`config.mk`:
```
export PLATFORM = asap7
export DESIGN_NAME = dly_sink_fifo
export DESIGN_NICKNAME = d
export VERILOG_FILES = /design/src/rtl/dly_sink_fifo.sv
export SDC_FILE = /design/constraint.sdc
export NUM_CORES = 1
export LEC_CHECK = 0
export BUFFER_PORTS_ARGS = -buffer_cell BUFx2_ASAP7_75t_R
export CAP_MARGIN = 5
export CORE_UTILIZATION = 39
export CORNER = BC
export CTS_BUF_LIST = BUFx4_ASAP7_75t_R BUFx8_ASAP7_75t_R BUFx16f_ASAP7_75t_R
export DETAILED_ROUTE_END_ITERATION = 12
export PLACE_DENSITY = 0.65
export SLEW_MARGIN = 40
export SYNTH_ARGS = -nofsm -noshare
export SYNTH_HDL_FRONTEND = slang
export SYNTH_SLANG_ARGS = --single-unit
```
`constraint.sdc`:
```
# times in ps, capacitances in fF
create_clock -name clk -period 280 [get_ports clk]
set_clock_uncertainty 10 [all_clocks]
set_input_delay 14 -clock clk [delete_from_list [all_inputs] [get_ports clk]]
set_output_delay 14 -clock clk [all_outputs]
set_load 0.5 [all_outputs]
```
`src/rtl/dly_sink_fifo.sv`:
```
// dly_sink_fifo
//   Credit-controlled sink buffer placed after a fixed-latency, non-stallable
//   delay chain. A credit is taken when the producer launches a word. It is
//   returned only when the consumer pops that word. Words still in the chain
//   therefore hold credits, so the FIFO cannot overflow.
//
// Ports
//   clk        clock, rising edge
//   rst        asynchronous active-high reset
//   issue_rdy  credit available (producer may launch this cycle)
//   issue_vld  producer launches a word into the delay chain
//   in_vld     a word exits the delay chain
//   in_data    data exiting the delay chain
//   out_vld    FIFO head valid
//   out_rdy    consumer accepts the head
//   out_data   FIFO head data
//   level      number of stored words
//   err        sticky flag: a word arrived with no word in flight
module dly_sink_fifo #(
  parameter int width = 1,
  parameter int depth = 4
) (
  input  logic                         clk,
  input  logic                         rst,
  output logic                         issue_rdy,
  input  logic                         issue_vld,
  input  logic                         in_vld,
  input  logic [width-1:0]             in_data,
  output logic                         out_vld,
  input  logic                         out_rdy,
  output logic [width-1:0]             out_data,
  output logic [$clog2(depth+1)-1:0]   level,
  output logic                         err
);

  localparam int lw = $clog2(depth+1);
  localparam int pw = $clog2(depth);

  logic [lw-1:0]    cred;
  logic [lw-1:0]    cnt;
  logic [pw-1:0]    wr_ptr;
  logic [pw-1:0]    rd_ptr;
  logic [width-1:0] mem [depth];

  logic issue_fire;
  logic pop;
  logic push;
  logic spurious;

  assign issue_rdy  = (cred < lw'(depth));
  assign out_vld    = (cnt != '0);
  assign out_data   = mem[rd_ptr];
  assign level      = cnt;

  assign issue_fire = issue_vld & issue_rdy;
  assign pop        = out_vld & out_rdy;
  // cred >= cnt always holds, so in-flight > 0 is simply cred > cnt.
  // The comparison uses pre-edge state. A same-cycle issue cannot cover
  // a same-cycle arrival.
  assign push       = in_vld & (cred > cnt);
  assign spurious   = in_vld & (cred == cnt);

  always_ff @(posedge clk or posedge rst) begin
    if (rst) begin
      cred   <= '0;
      cnt    <= '0;
      wr_ptr <= '0;
      rd_ptr <= '0;
      err    <= 1'b0;
    end else begin
      cred <= cred + lw'(issue_fire) - lw'(pop);
      cnt  <= cnt + lw'(push) - lw'(pop);
      if (push)
        wr_ptr <= wr_ptr + pw'(1);
      if (pop)
        rd_ptr <= rd_ptr + pw'(1);
      if (spurious)
        err <= 1'b1;
    end
  end

  // Storage is not reset. The head is don't-care while out_vld is low.
  always_ff @(posedge clk) begin
    if (push)
      mem[wr_ptr] <= in_data;
  end

endmodule

```
# Word-level counts from Yosys, hierarchy flattened
# Memory sizes are Yosys's and may differ from the RTL's.
# Cells that the tools add are included.
# word_totals
mem_count	1
ramBits	4
output_inout_bits	7
in_bits	6
word_cells	22
regBits	11
# classes
n_mux	2
n_bitwise	4
n_reduce_logical	1
eq_ne	1
add_sub_neg	6
n_lt_le_gt_ge	2
# mem_list
name	depth	word_bits	rd	rd_clocked_by_memory_dff	wr	line	text
mem	4	1	1	0	1	43	logic [width-1:0] mem [depth];
# op_table
operator	count
$add A3 B1 Y3	2
$sub A3 B1 Y3	2
$add A2 B1 Y2 const B	2
$and A1 B1 Y1	4
$eq A3 B3 Y1	1
$gt A3 B3 Y1	1
$lt A3 B3 Y1 const B	1
$reduce_bool A3 Y1	1
$mux W1	2

# Longest topological paths before layout
# Gate-level depths: netlist (run 1).
# depth
word_depth	4
mapped_depth	9
ltp_nobuf	8

# Worst setup path after synthesis (run 1)
# Ideal clock, no wire load.
# synth_path
kind	reg-to-reg
startpoint	register cnt[1], in the netlist level[1]
endpoint	register cnt[2], in the netlist level[2]
arrival_time_ps	201.9
setup_ps	14.7
synth_period_minus_slack_ps	226.6
slack_ps	53.4
n_path_buf	0
stages_incl_launch_ff	8
t_required_ps	255.3
cell_sequence	DFFASRHQNx1 -> AO22x1 -> OA21x2 -> XNOR2x1 -> NOR2x1 -> FAx1 -> MAJx2 -> INVx1
# synth_via
elab_chain_cells	4
elab_cells_between_ends	6
cone_classes	2 x add/sub; 1 x order compare; 2 x bitwise; 1 x reduce/logical
# synth_rtl
element	line	text
start: declaration	40	logic [lw-1:0] cnt;
start signal: assignment	72	cnt <= cnt + lw'(push) - lw'(pop);
$gt A3 B3 Y1	60	assign push = in_vld & (cred > cnt);
$and A1 B1 Y1	60	
$add A3 B1 Y3	72	
$sub A3 B1 Y3 (*)	72	
# Mark *: on every way between the ends. The rest lies on a longest branch, timed or not.
# A chain may end at the register's enable or synchronous reset.

# Worst setup path after layout (run 1)
# Ends and elaborated chain as after synthesis.

==> qor.yml, run 1 <==
grt_overflow: 0
place_area_um2: 14.9
dp_hpwl_um: 147
fmax_mhz: 4240
synth_comb_area_leader: "simple AND/OR/NAND/NOR gates"
layout.nets: 128
antenna_left: 0
synthCells: 88
fp.coreArea_um2: 30.0
antennaDiodeCount: 0
end_kind: "register"
yosysSeqAreaShare_pct: 43.0
wl_um: 193
io_pins: 13
die_y_um: 7.64
gr-usage-m3_pct: 8.36
path_cells: "AO22x1 -> OA21x2 -> XNOR2x1 -> NOR2x1 -> FAx1 -> MAJx2 -> INVx1"
drv_slew: 0
cts.sinks: 15
crit_path_end: "level[2]$_DFF_PP0_"
ys_types: 26
worst_path_max_delay_cell: "DFFASRHQNx1"
r2r_end: "level[2]$_DFF_PP0_"
syn_avg_cell_area_um2: 0.141
critPathRequiredTime_ps: 296
grt_pass1_vias: 824
portBuffers: 12
area.growth.synth_to_final_pct: 26.4
htreeDepth: 1
reg2reg_depth: 7
cts_buffers: 3
critPathMaxFanout: 7
postLayoutCoreUtil_pct: 52.2
p_total_uw: 546
drc: 0
synth-xor-area-share_pct: 11.9
clk_pin_slew_worst_paths_ps: 14
cts_tree: "built"
grt_pass1_wl_um: 331
synth_compound_area_share_pct: 14.6
final_area_um2: 15.7
powerDensity_nw_per_um2: 34800
grt.total_usage_pct: 4.39
hp-class: "in2reg"
synth-seq-cells: 15
synth-simple-area-share_pct: 19.0
p_leak_uw: 0.00817
routabilityCongestion: 0.488
ys_warn_count: 1
die_area_um2: 58.4
critical_path_class: "reg2reg"
cap_viol_max_count: 0
rsz0062_at_grt: "false"
crit_start: "level[1]$_DFF_PP0_"
clk_path_buf_depth: 2
insertion_delay_ps: 37
vias_per_cell: 5.11
outcome: "finished, final reports clean"
cp-start-kind: "register"
min_period_over_period_pct: 84.3
synthAdderAreaFrac_pct: 2.70
cp.arrival_ps: 252
hold_ws_ps: 3.93
grt_max_degree: 12
root_buffer: "BUFx4"
peakVddDrop_uv: 12100
die_w_um: 7.64
tightest_slew_ps: 70.0
route.vias.total: 817
initial_utilization_pct: 41.3
rr_startpoint: "level[1]$_DFF_PP0_"
cp_num_cells: 7
fin_setup_tns_ps: 0
max_slew_margin_pct: 78.1
synth.top_cells.by_area: "DFFASRHQNx1 34%, DFFHQNx1 9.4%, XNOR2x2 7.8%, AO21x1 7.1%, INVx1 6.7%"
r2r_slack_ps: 44
critical_path.top_delay_family: "flip-flops"
drive_gt1_share_pct: 36.7
setup_viol: 0
drt_pre_antenna_iters: 2
drt_iter0_drc: 5
synth_top_cell_area_share_pct: 33.6
final_hold_viol_count: 0
synth_area_um2: 12.4
path_buf_inv: 1
grt_util_m2_pct: 9.97
fin_crit_ps: 236
top_usage_layer: "M2"
placementRows: 20
worst_path_largest_cell_delay_ps: 68
avgRoutedWirePerCell_um: 1.21
postCtsSetupRepairBufs: 0
ys_async_sr_fraction_pct: 73.3
ys.flop_type: "DFFASRHQNx1"
m4_usage_pct: 1.63
yosysTopAreaCell: "DFFASRHQNx1"
[worst min path at each step]
stage          startpoint                end  slack [ps]  cells past startpoint
6_report           in_vld    err$_DFFE_PP0P_           4                      4
4_1_cts            in_vld    err$_DFFE_PP0P_           4                      4
5_1_grt            in_vld    err$_DFFE_PP0P_           4                      4
2_1_floorplan         rst  cred[0]$_DFF_PP0_           4                      1
3_5_place_dp          rst  cred[0]$_DFF_PP0_          21                      2
3_3_place_gp          rst  cred[2]$_DFF_PP0_          20                      2
[layer usage]
| metal | vias up | routed length, um |
|---|---|---|
| M1 | 329 | - |
| M2 | 453 | 86 |
| M3 | 27 | 90 |
| M4 | 8 | 10 |
| M5 | 0 | 6 |
| M6 | 0 | 0 |
| M7 | - | 0 |
[kinds of logic after synthesis]
logic type      after synthesis
simple gates                 22
buf+inv                      21
compound gates               18
flops                        15
xor+xnor                      9
fa+ha+maj                     2
other cells                   1
[where the power goes]
part | leakage [uW] | total [uW] | switching [uW] | internal [uW]
clock network | 0.000304 | 59.8 | 25.8 | 34.1
registers | 0.00196 | 199 | 49.4 | 150
logic | 0.00591 | 287 | 123 | 164
[layout by cell type, fill, tap and decap left out, drive strengths merged, types with 3 or more instances in the layout]
| cell type | Yosys | routed |
|---|---|---|
| OR3 | 4 | 4 |
| AND4 | 4 | 4 |
| BUF | 1 | 23 |
| NOR2 | 4 | 4 |
| TIEHI | 1 | 11 |
| OA21 | 3 | 3 |
| NAND2 | 4 | 4 |
| DFFASRHQN | 11 | 11 |
| AO21 | 10 | 10 |
| XNOR2 | 8 | 8 |
| INV | 20 | 20 |
| DFFHQN | 4 | 4 |
[Yosys cell counts, drive strengths merged (2+ instances only)]
| cell type | instances |
|---|---|
| AND3 | 2 |
| DFFASRHQN | 11 |
| NOR2 | 4 |
| OA211 | 2 |
| AND4 | 4 |
| DFFHQN | 4 |
| NAND2 | 4 |
| XNOR2 | 8 |
| AND2 | 2 |
| OR3 | 4 |
| AO21 | 10 |
| INV | 20 |
| OA21 | 3 |
[registers in the layout (all words and copies together) (netlist names)]
signal and cells:
mem 4, err 1, wr_ptr 2, level 3, cred 3, rd_ptr 2
[area by class of cell]
class                           count  area [um^2]
Timing Repair Buffer               19         1.41
Multi-Input combinational cell     51         5.98
Sequential cell                    15         5.34
Inverter                           20        0.904
Clock buffer                        4        0.408
Tap cell                           40         1.17
Tie cell                           11        0.481
Fill cell                         167         14.3
[worst min-delay path, delay by kind of cell]
family	cells	cell delay, ps
AO/OA/AOI/OAI	3	39
buffers and inverters	1	11
[metrics by stage]
stage                     instances  worst slack [ps]
final                           160              43.9
after global routing            160              37.9
after CTS                       160              44.7
after detailed placement        151              46.2
after global placement          151              49.1
after floorplan                  98              53.4
[timing repair]
item | CTS | global route
hold buffers | 5 | 0
resized for setup | 0 | 0
hold endpoints to repair | 17 | 0
(Power assumes the default switching activity.)
==> run 2, diff against run 1 <==
PLACE_DENSITY = 0.68   (was 0.65)
clock period = 206 ps   (was 280 ps; I/O delays follow)
==> qor.yml, run 2 (synthesis results as in run 1) <==
outcome: "complete, but fails checks"  # was finished, final reports clean
violations: "negative hold slack"
grt_pass1_vias: 827  # was 824
drv_slew: 0  # unchanged
final_hold_viol_count: 5  # was 0
p_leak_uw: 0.00897  # was 0.00817 uW
tightest_slew_ps: 64.5  # was 70.0 ps
stdcell_count: 170  # was 160
critPathRequiredTime_ps: 221  # was 296 ps
fmax_mhz: 4980  # was 4240 MHz
hp-class: "in2async"  # was in2reg
io_pins: 13  # unchanged
clk_path_buf_depth: 2  # unchanged
cts.sinks: 15  # unchanged
end_kind: "register"  # unchanged
avgRoutedWirePerCell_um: 1.12  # was 1.21 um
grt.total_usage_pct: 4.36  # was 4.39%
root_buffer: "BUFx4"  # unchanged
hold_ws_ps: -0.339  # was 3.93 ps
place_inst: 159  # was 151
cts_tree: "built"  # unchanged
initial_utilization_pct: 41.3  # unchanged
dp_hpwl_um: 156  # was 147 um
reg2reg_depth: 8  # was 7
mostFrequentLayoutCell: "INVx1"  # unchanged
drc: 0  # unchanged
drive_gt1_share_pct: 43.1  # was 36.7%
powerDensity_nw_per_um2: 48700  # was 34800 nW/um^2
drt_iter0_drc: 22  # was 5
cp-start-kind: "register"  # unchanged
route.vias.total: 865  # was 817
final_cell_mix: "18 x INVx1, 17 x BUFx2, 11 x DFFASRHQNx1, 11 x TIEHIx1, 11 x BUFx3"  # was 19 x INVx1, 17 x BUFx2, 11 x DFFASRHQNx1, 11 x TIEHIx1, 10 x AO21x1
htreeDepth: 1  # unchanged
grt_pass1_wl_um: 330  # was 331 um
antennaDiodeCount: 0  # unchanged
die_y_um: 7.64  # unchanged
rr_startpoint: "level[1]$_DFF_PP0_"  # unchanged
vias_per_cell: 5.09  # was 5.11
r2r_end: "level[2]$_DFF_PP0_"  # unchanged
portBuffers: 12  # unchanged
r2r_slack_ps: 5  # was 44 ps
drt_pre_antenna_iters: 2  # unchanged
top_register: "mem"  # unchanged
cts_buffers: 3  # unchanged
die_area_um2: 58.4  # unchanged
placementRows: 20  # unchanged
min_period_over_period_pct: 97.4  # was 84.3%
crit_path_end: "level[2]$_DFF_PP0_"  # unchanged
insertion_delay_ps: 37  # about the same
die_w_um: 7.64  # unchanged
grt_overflow: 0  # unchanged
crit_start: "level[1]$_DFF_PP0_"  # unchanged
peakVddDrop_uv: 19100  # was 12100 uV
clk_pin_slew_worst_paths_ps: 13  # was 14 ps
dp_slack_ps: 2.52  # was 46.2 ps
fin_crit_ps: 201  # was 236 ps
antenna_left: 0  # unchanged
largest_reg_flops: 4  # unchanged
area.growth.synth_to_final_pct: 34.2  # was 26.4%
critPathMaxFanout: 4  # was 7
cap_viol_max_count: 0  # unchanged
routabilityCongestion: 0.459  # was 0.488
wl_um: 190  # was 193 um
fp.coreArea_um2: 30.0  # unchanged
critical_path_class: "reg2reg"  # unchanged
cp.arrival_ps: 215  # was 252 ps
grt_max_degree: 12  # unchanged
layout.nets: 138  # was 128
worst_slack_ps: 5.38  # was 43.9 ps
setup_viol: 0  # unchanged
max_slew_margin_pct: 79.8  # was 78.1%
fillers: 176  # was 167
==> run 2: changes by cell type in the layout (fill, tap and decap cells not counted), sizes merged <==
cell,previous run,this run
BUF,23,33
==> run 2: routing by layer <==
metal	GRT usage (%)	wire length, um
M2	9.66	78
M3	8.36	92
M4	1.63	12
M5	1.80	6
M6	0	0
M7	0	0
==> run 2: area by class of cell <==
cell class | instances | area (um^2) | share of cell area (%)
Timing Repair Buffer | 29 | 2.35 | 14.1
Tap cell | 40 | 1.17 | 7.01
Clock buffer | 4 | 0.408 | 2.45
Tie cell | 11 | 0.481 | 2.89
Multi-Input combinational cell | 51 | 5.99 | 36.0
Inverter | 20 | 0.919 | 5.52
Sequential cell | 15 | 5.34 | 32.0
==> run 2: critical path, stage by stage, from the launching register on <==
cell,delay (ps)
DFFASRHQNx1,44
BUFx3,20
AO22x2,21
OA21x2,20
XNOR2x1,18
NOR2x1,11
FAx1,16
MAJx2,23
INVx1,6
==> run 2: repair_timing <==
item                                    4_1_cts  5_1_grt
resized for setup                             0        1
setup buffers                                 0        2
endpoints found under the setup margin        0        2
endpoints found under the hold margin        17        0
hold buffers                                  5        0
==> run 2: worst min path at each step <==
stage | depth (start not counted) | from | slack [ps] | to
6_report | 4 | rst | -0.3 | rd_ptr[1]$_DFFE_PP0P_
4_1_cts | 4 | in_vld | 0.4 | err$_DFFE_PP0P_
5_1_grt | 4 | in_vld | 0.4 | err$_DFFE_PP0P_
3_5_place_dp | 2 | rst | 16 | cred[2]$_DFF_PP0_
3_3_place_gp | 2 | rst | 15 | cred[1]$_DFF_PP0_
2_1_floorplan | 1 | rst | -0.1 | cred[0]$_DFF_PP0_
==> run 2: where the power goes <==
group / switching [uW] / total, uW / internal (uW)
Combinational: 199 / 477 / 278
Clock: 33.3 / 79.5 / 46.2
Sequential: 50.8 / 254 / 204
Total: 283 / 811 / 528
==> run 2: metrics by stage <==
| stage | hold WS (ps) | instance area, um^2 | total power, uW | TNS (ps) | util, % |
|---|---|---|---|---|---|
| final | -0.339 | 16.7 | 811 | 0 | 55.4 |
| after global routing | 0.412 | 16.7 | 844 | -0.662 | 55.4 |
| after CTS | 0.375 | 16.5 | 803 | 0 | 54.8 |
| after detailed placement | 15.5 | 15.7 | 722 | 0 | 52.2 |
| after global placement | 15.3 | 15.7 | 715 | 0 | 52.2 |
| after floorplan | -0.118 | 12.9 | 606 | -32.4 | - |
==> run 3, diff against run 2 <==
GPL_TIMING_DRIVEN = 0   (was not set)
RECOVER_POWER = 50   (was not set)
==> qor.yml, run 3 (synthesis results as in run 1) <==
final_hold_viol_count: 1  # was 5
drive_gt1_share_pct: 41.4  # was 43.1%
critical_path_class: "reg2reg"  # unchanged
place_area_um2: 14.9  # was 15.7 um^2
rsz0062_at_grt: "false"
clk_pin_slew_worst_paths_ps: 13  # about the same
initial_utilization_pct: 41.3  # unchanged
multi_input_area_um2: 5.99  # unchanged
final_area_um2: 16.4  # was 16.7 um^2
top_register: "mem"  # unchanged
drt_pre_antenna_iters: 2  # unchanged
fmax_mhz: 5010  # was 4980 MHz
avgRoutedWirePerCell_um: 1.18  # was 1.12 um
cp-start-kind: "register"  # unchanged
cp_num_cells: 8  # unchanged
io_pins: 13  # unchanged
antennaDiodeCount: 0  # unchanged
powerDensity_nw_per_um2: 48300  # was 48700 nW/um^2
hold_ws_ps: -0.202  # was -0.339 ps
min_period_over_period_pct: 96.8  # was 97.4%
root_buffer: "BUFx4"  # unchanged
critPathRequiredTime_ps: 221  # about the same
cts_buffers: 3  # unchanged
intPower_uw: 512  # was 528 uW
fp.coreArea_um2: 30.0  # unchanged
hp-class: "in2async"  # unchanged
tightest_slew_ps: 67.3  # was 64.5 ps
die_y_um: 7.64  # unchanged
path_buf_inv: 2  # unchanged
fillers: 180  # was 176
seq_area_um2: 5.34  # unchanged
grt_pass1_vias: 865  # was 827
reg2reg_depth: 8  # unchanged
grt_pass1_wl_um: 348  # was 330 um
drv_slew: 0  # unchanged
end_kind: "register"  # unchanged
max_slew_margin_pct: 79.0  # was 79.8%
postCtsResizedCells: 0  # unchanged
critical_path.top_delay_family: "compound AO/OA/AOI/OAI gates"  # was flip-flops
cts.sinks: 15  # unchanged
largest_reg_flops: 4  # unchanged
p_leak_uw: 0.00874  # was 0.00897 uW
insertion_delay_ps: 37  # about the same
area.growth.synth_to_final_pct: 32.3  # was 34.2%
fin_setup_tns_ps: 0  # unchanged
mostFrequentLayoutCell: "BUFx2"  # was INVx1
placementRows: 20  # unchanged
setup_viol: 0  # unchanged
outcome: "complete, but fails checks"  # unchanged
cp.arrival_ps: 214  # was 215 ps
die_area_um2: 58.4  # unchanged
layout.nets: 136  # was 138
fin_crit_ps: 199  # was 201 ps
cts_tree: "built"  # unchanged
worst_path_largest_cell_delay_ps: 43  # was 44 ps
wl_um: 198  # was 190 um
drt_iter0_drc: 5  # was 22
seqPwrFrac_pct: 32.1  # was 31.4%
worst_path_max_delay_cell: "DFFASRHQNx1"  # unchanged
antenna_left: 0  # unchanged
grt_overflow: 0  # unchanged
grt.total_usage_pct: 4.64  # was 4.36%
clk_path_buf_depth: 2  # unchanged
r2r_slack_ps: 7  # was 5 ps
vias_per_cell: 5.01  # was 5.09
drc: 0  # unchanged
htreeDepth: 1  # unchanged
p_comb_share_pct: 57.8  # was 58.8%
portBuffers: 12  # unchanged
crit_path_frequent_cell: "INVx1"
grt_max_degree: 12  # unchanged
violations: "negative hold slack"  # unchanged
p_switching_uw: 282  # was 283 uW
dp_hpwl_um: 145  # was 156 um
netSwitchingFraction_pct: 35.5  # was 34.9%
cap_viol_max_count: 0  # unchanged
peakVddDrop_uv: 18300  # was 19100 uV
routabilityCongestion: 0.475  # was 0.459
final_cell_mix: "20 x BUFx2, 19 x INVx1, 11 x DFFASRHQNx1, 11 x TIEHIx1, 10 x AO21x1"  # was 18 x INVx1, 17 x BUFx2, 11 x DFFASRHQNx1, 11 x TIEHIx1, 11 x BUFx3
die_w_um: 7.64  # unchanged
path_cells: "INVx1 -> OA211x2 -> OA21x2 -> XNOR2x1 -> NOR2x1 -> FAx1 -> MAJx2 -> INVx1"  # was BUFx3 -> AO22x2 -> OA21x2 -> XNOR2x1 -> NOR2x1 -> FAx1 -> MAJx2 -> INVx1
p_clk_share_pct: 10.1  # was 9.8%
critPathMaxFanout: 4  # unchanged
route.vias.total: 841  # was 865
==> run 3: repair_timing <==
action,4_1_cts,5_1_grt
pin swaps,3,5
hold buffers,5,0
setup endpoints to repair,2,2
setup buffers,9,1
hold endpoints to repair,17,0
==> run 3: through the flow <==
step	worst slack [ps]	util [%]	hold WS (ps)	instances	power, uW
2_1_floorplan	-17.9	-	-0.118	98	606
3_3_place_gp	-25.7	49.6	15.3	150	660
3_5_place_dp	-26.6	49.6	16.1	150	665
4_1_cts	0.521	55.0	0.308	168	806
5_1_grt	0.0802	54.7	0.216	168	824
6_report	6.59	54.7	-0.202	168	793
==> run 3: final timing paths <==
| check | start | end |
|---|---|---|
| worst max-delay path | cred[1]$_DFF_PP0_ | level[2]$_DFF_PP0_ |
| worst min-delay path | rst | cred[0]$_DFF_PP0_ |
| worst max register to register | cred[1]$_DFF_PP0_ | level[2]$_DFF_PP0_ |
| worst min register to register | mem[0]$_DFFE_PP_ | mem[0]$_DFFE_PP_ |
| max in group asynchronous | rst | wr_ptr[0]$_DFFE_PP0P_ |
| min in group clk | in_vld | err$_DFFE_PP0P_ |
==> run 3: final cells by class <==
cell class,instances,share of cell area (%)
Timing Repair Buffer,27,13.0
Sequential cell,15,32.5
Multi-Input combinational cell,51,36.5
Tie cell,11,2.93
Inverter,20,5.51
Tap cell,40,7.10
Clock buffer,4,2.49
==> run 3: worst min-delay path, cell delays in order <==
cell,delay [ps]
BUFx2,10
BUFx2,12
BUFx2,12
INVx1,27
==> run 3: power by group through the flow <==
stage	sequential, uW	combinational [uW]	clock [uW]
3_3_place_gp	279	381	0
3_5_place_dp	280	386	0
2_1_floorplan	272	334	0
4_1_cts	256	469	81.6
6_report	255	459	80.3
5_1_grt	259	480	85.3
==> run 3: per-layer routing <==
| layer | vias to the layer above | GRT usage (%) | wire (um) |
|---|---|---|---|
| M6 | 0 | 0 | 0 |
| M4 | 11 | 1.77 | 14 |
| M7 | - | 0 | 0 |
| M1 | 345 | - | - |
| M3 | 36 | 8.79 | 100 |
| M5 | 0 | 1.95 | 7 |
| M2 | 449 | 10.4 | 76 |
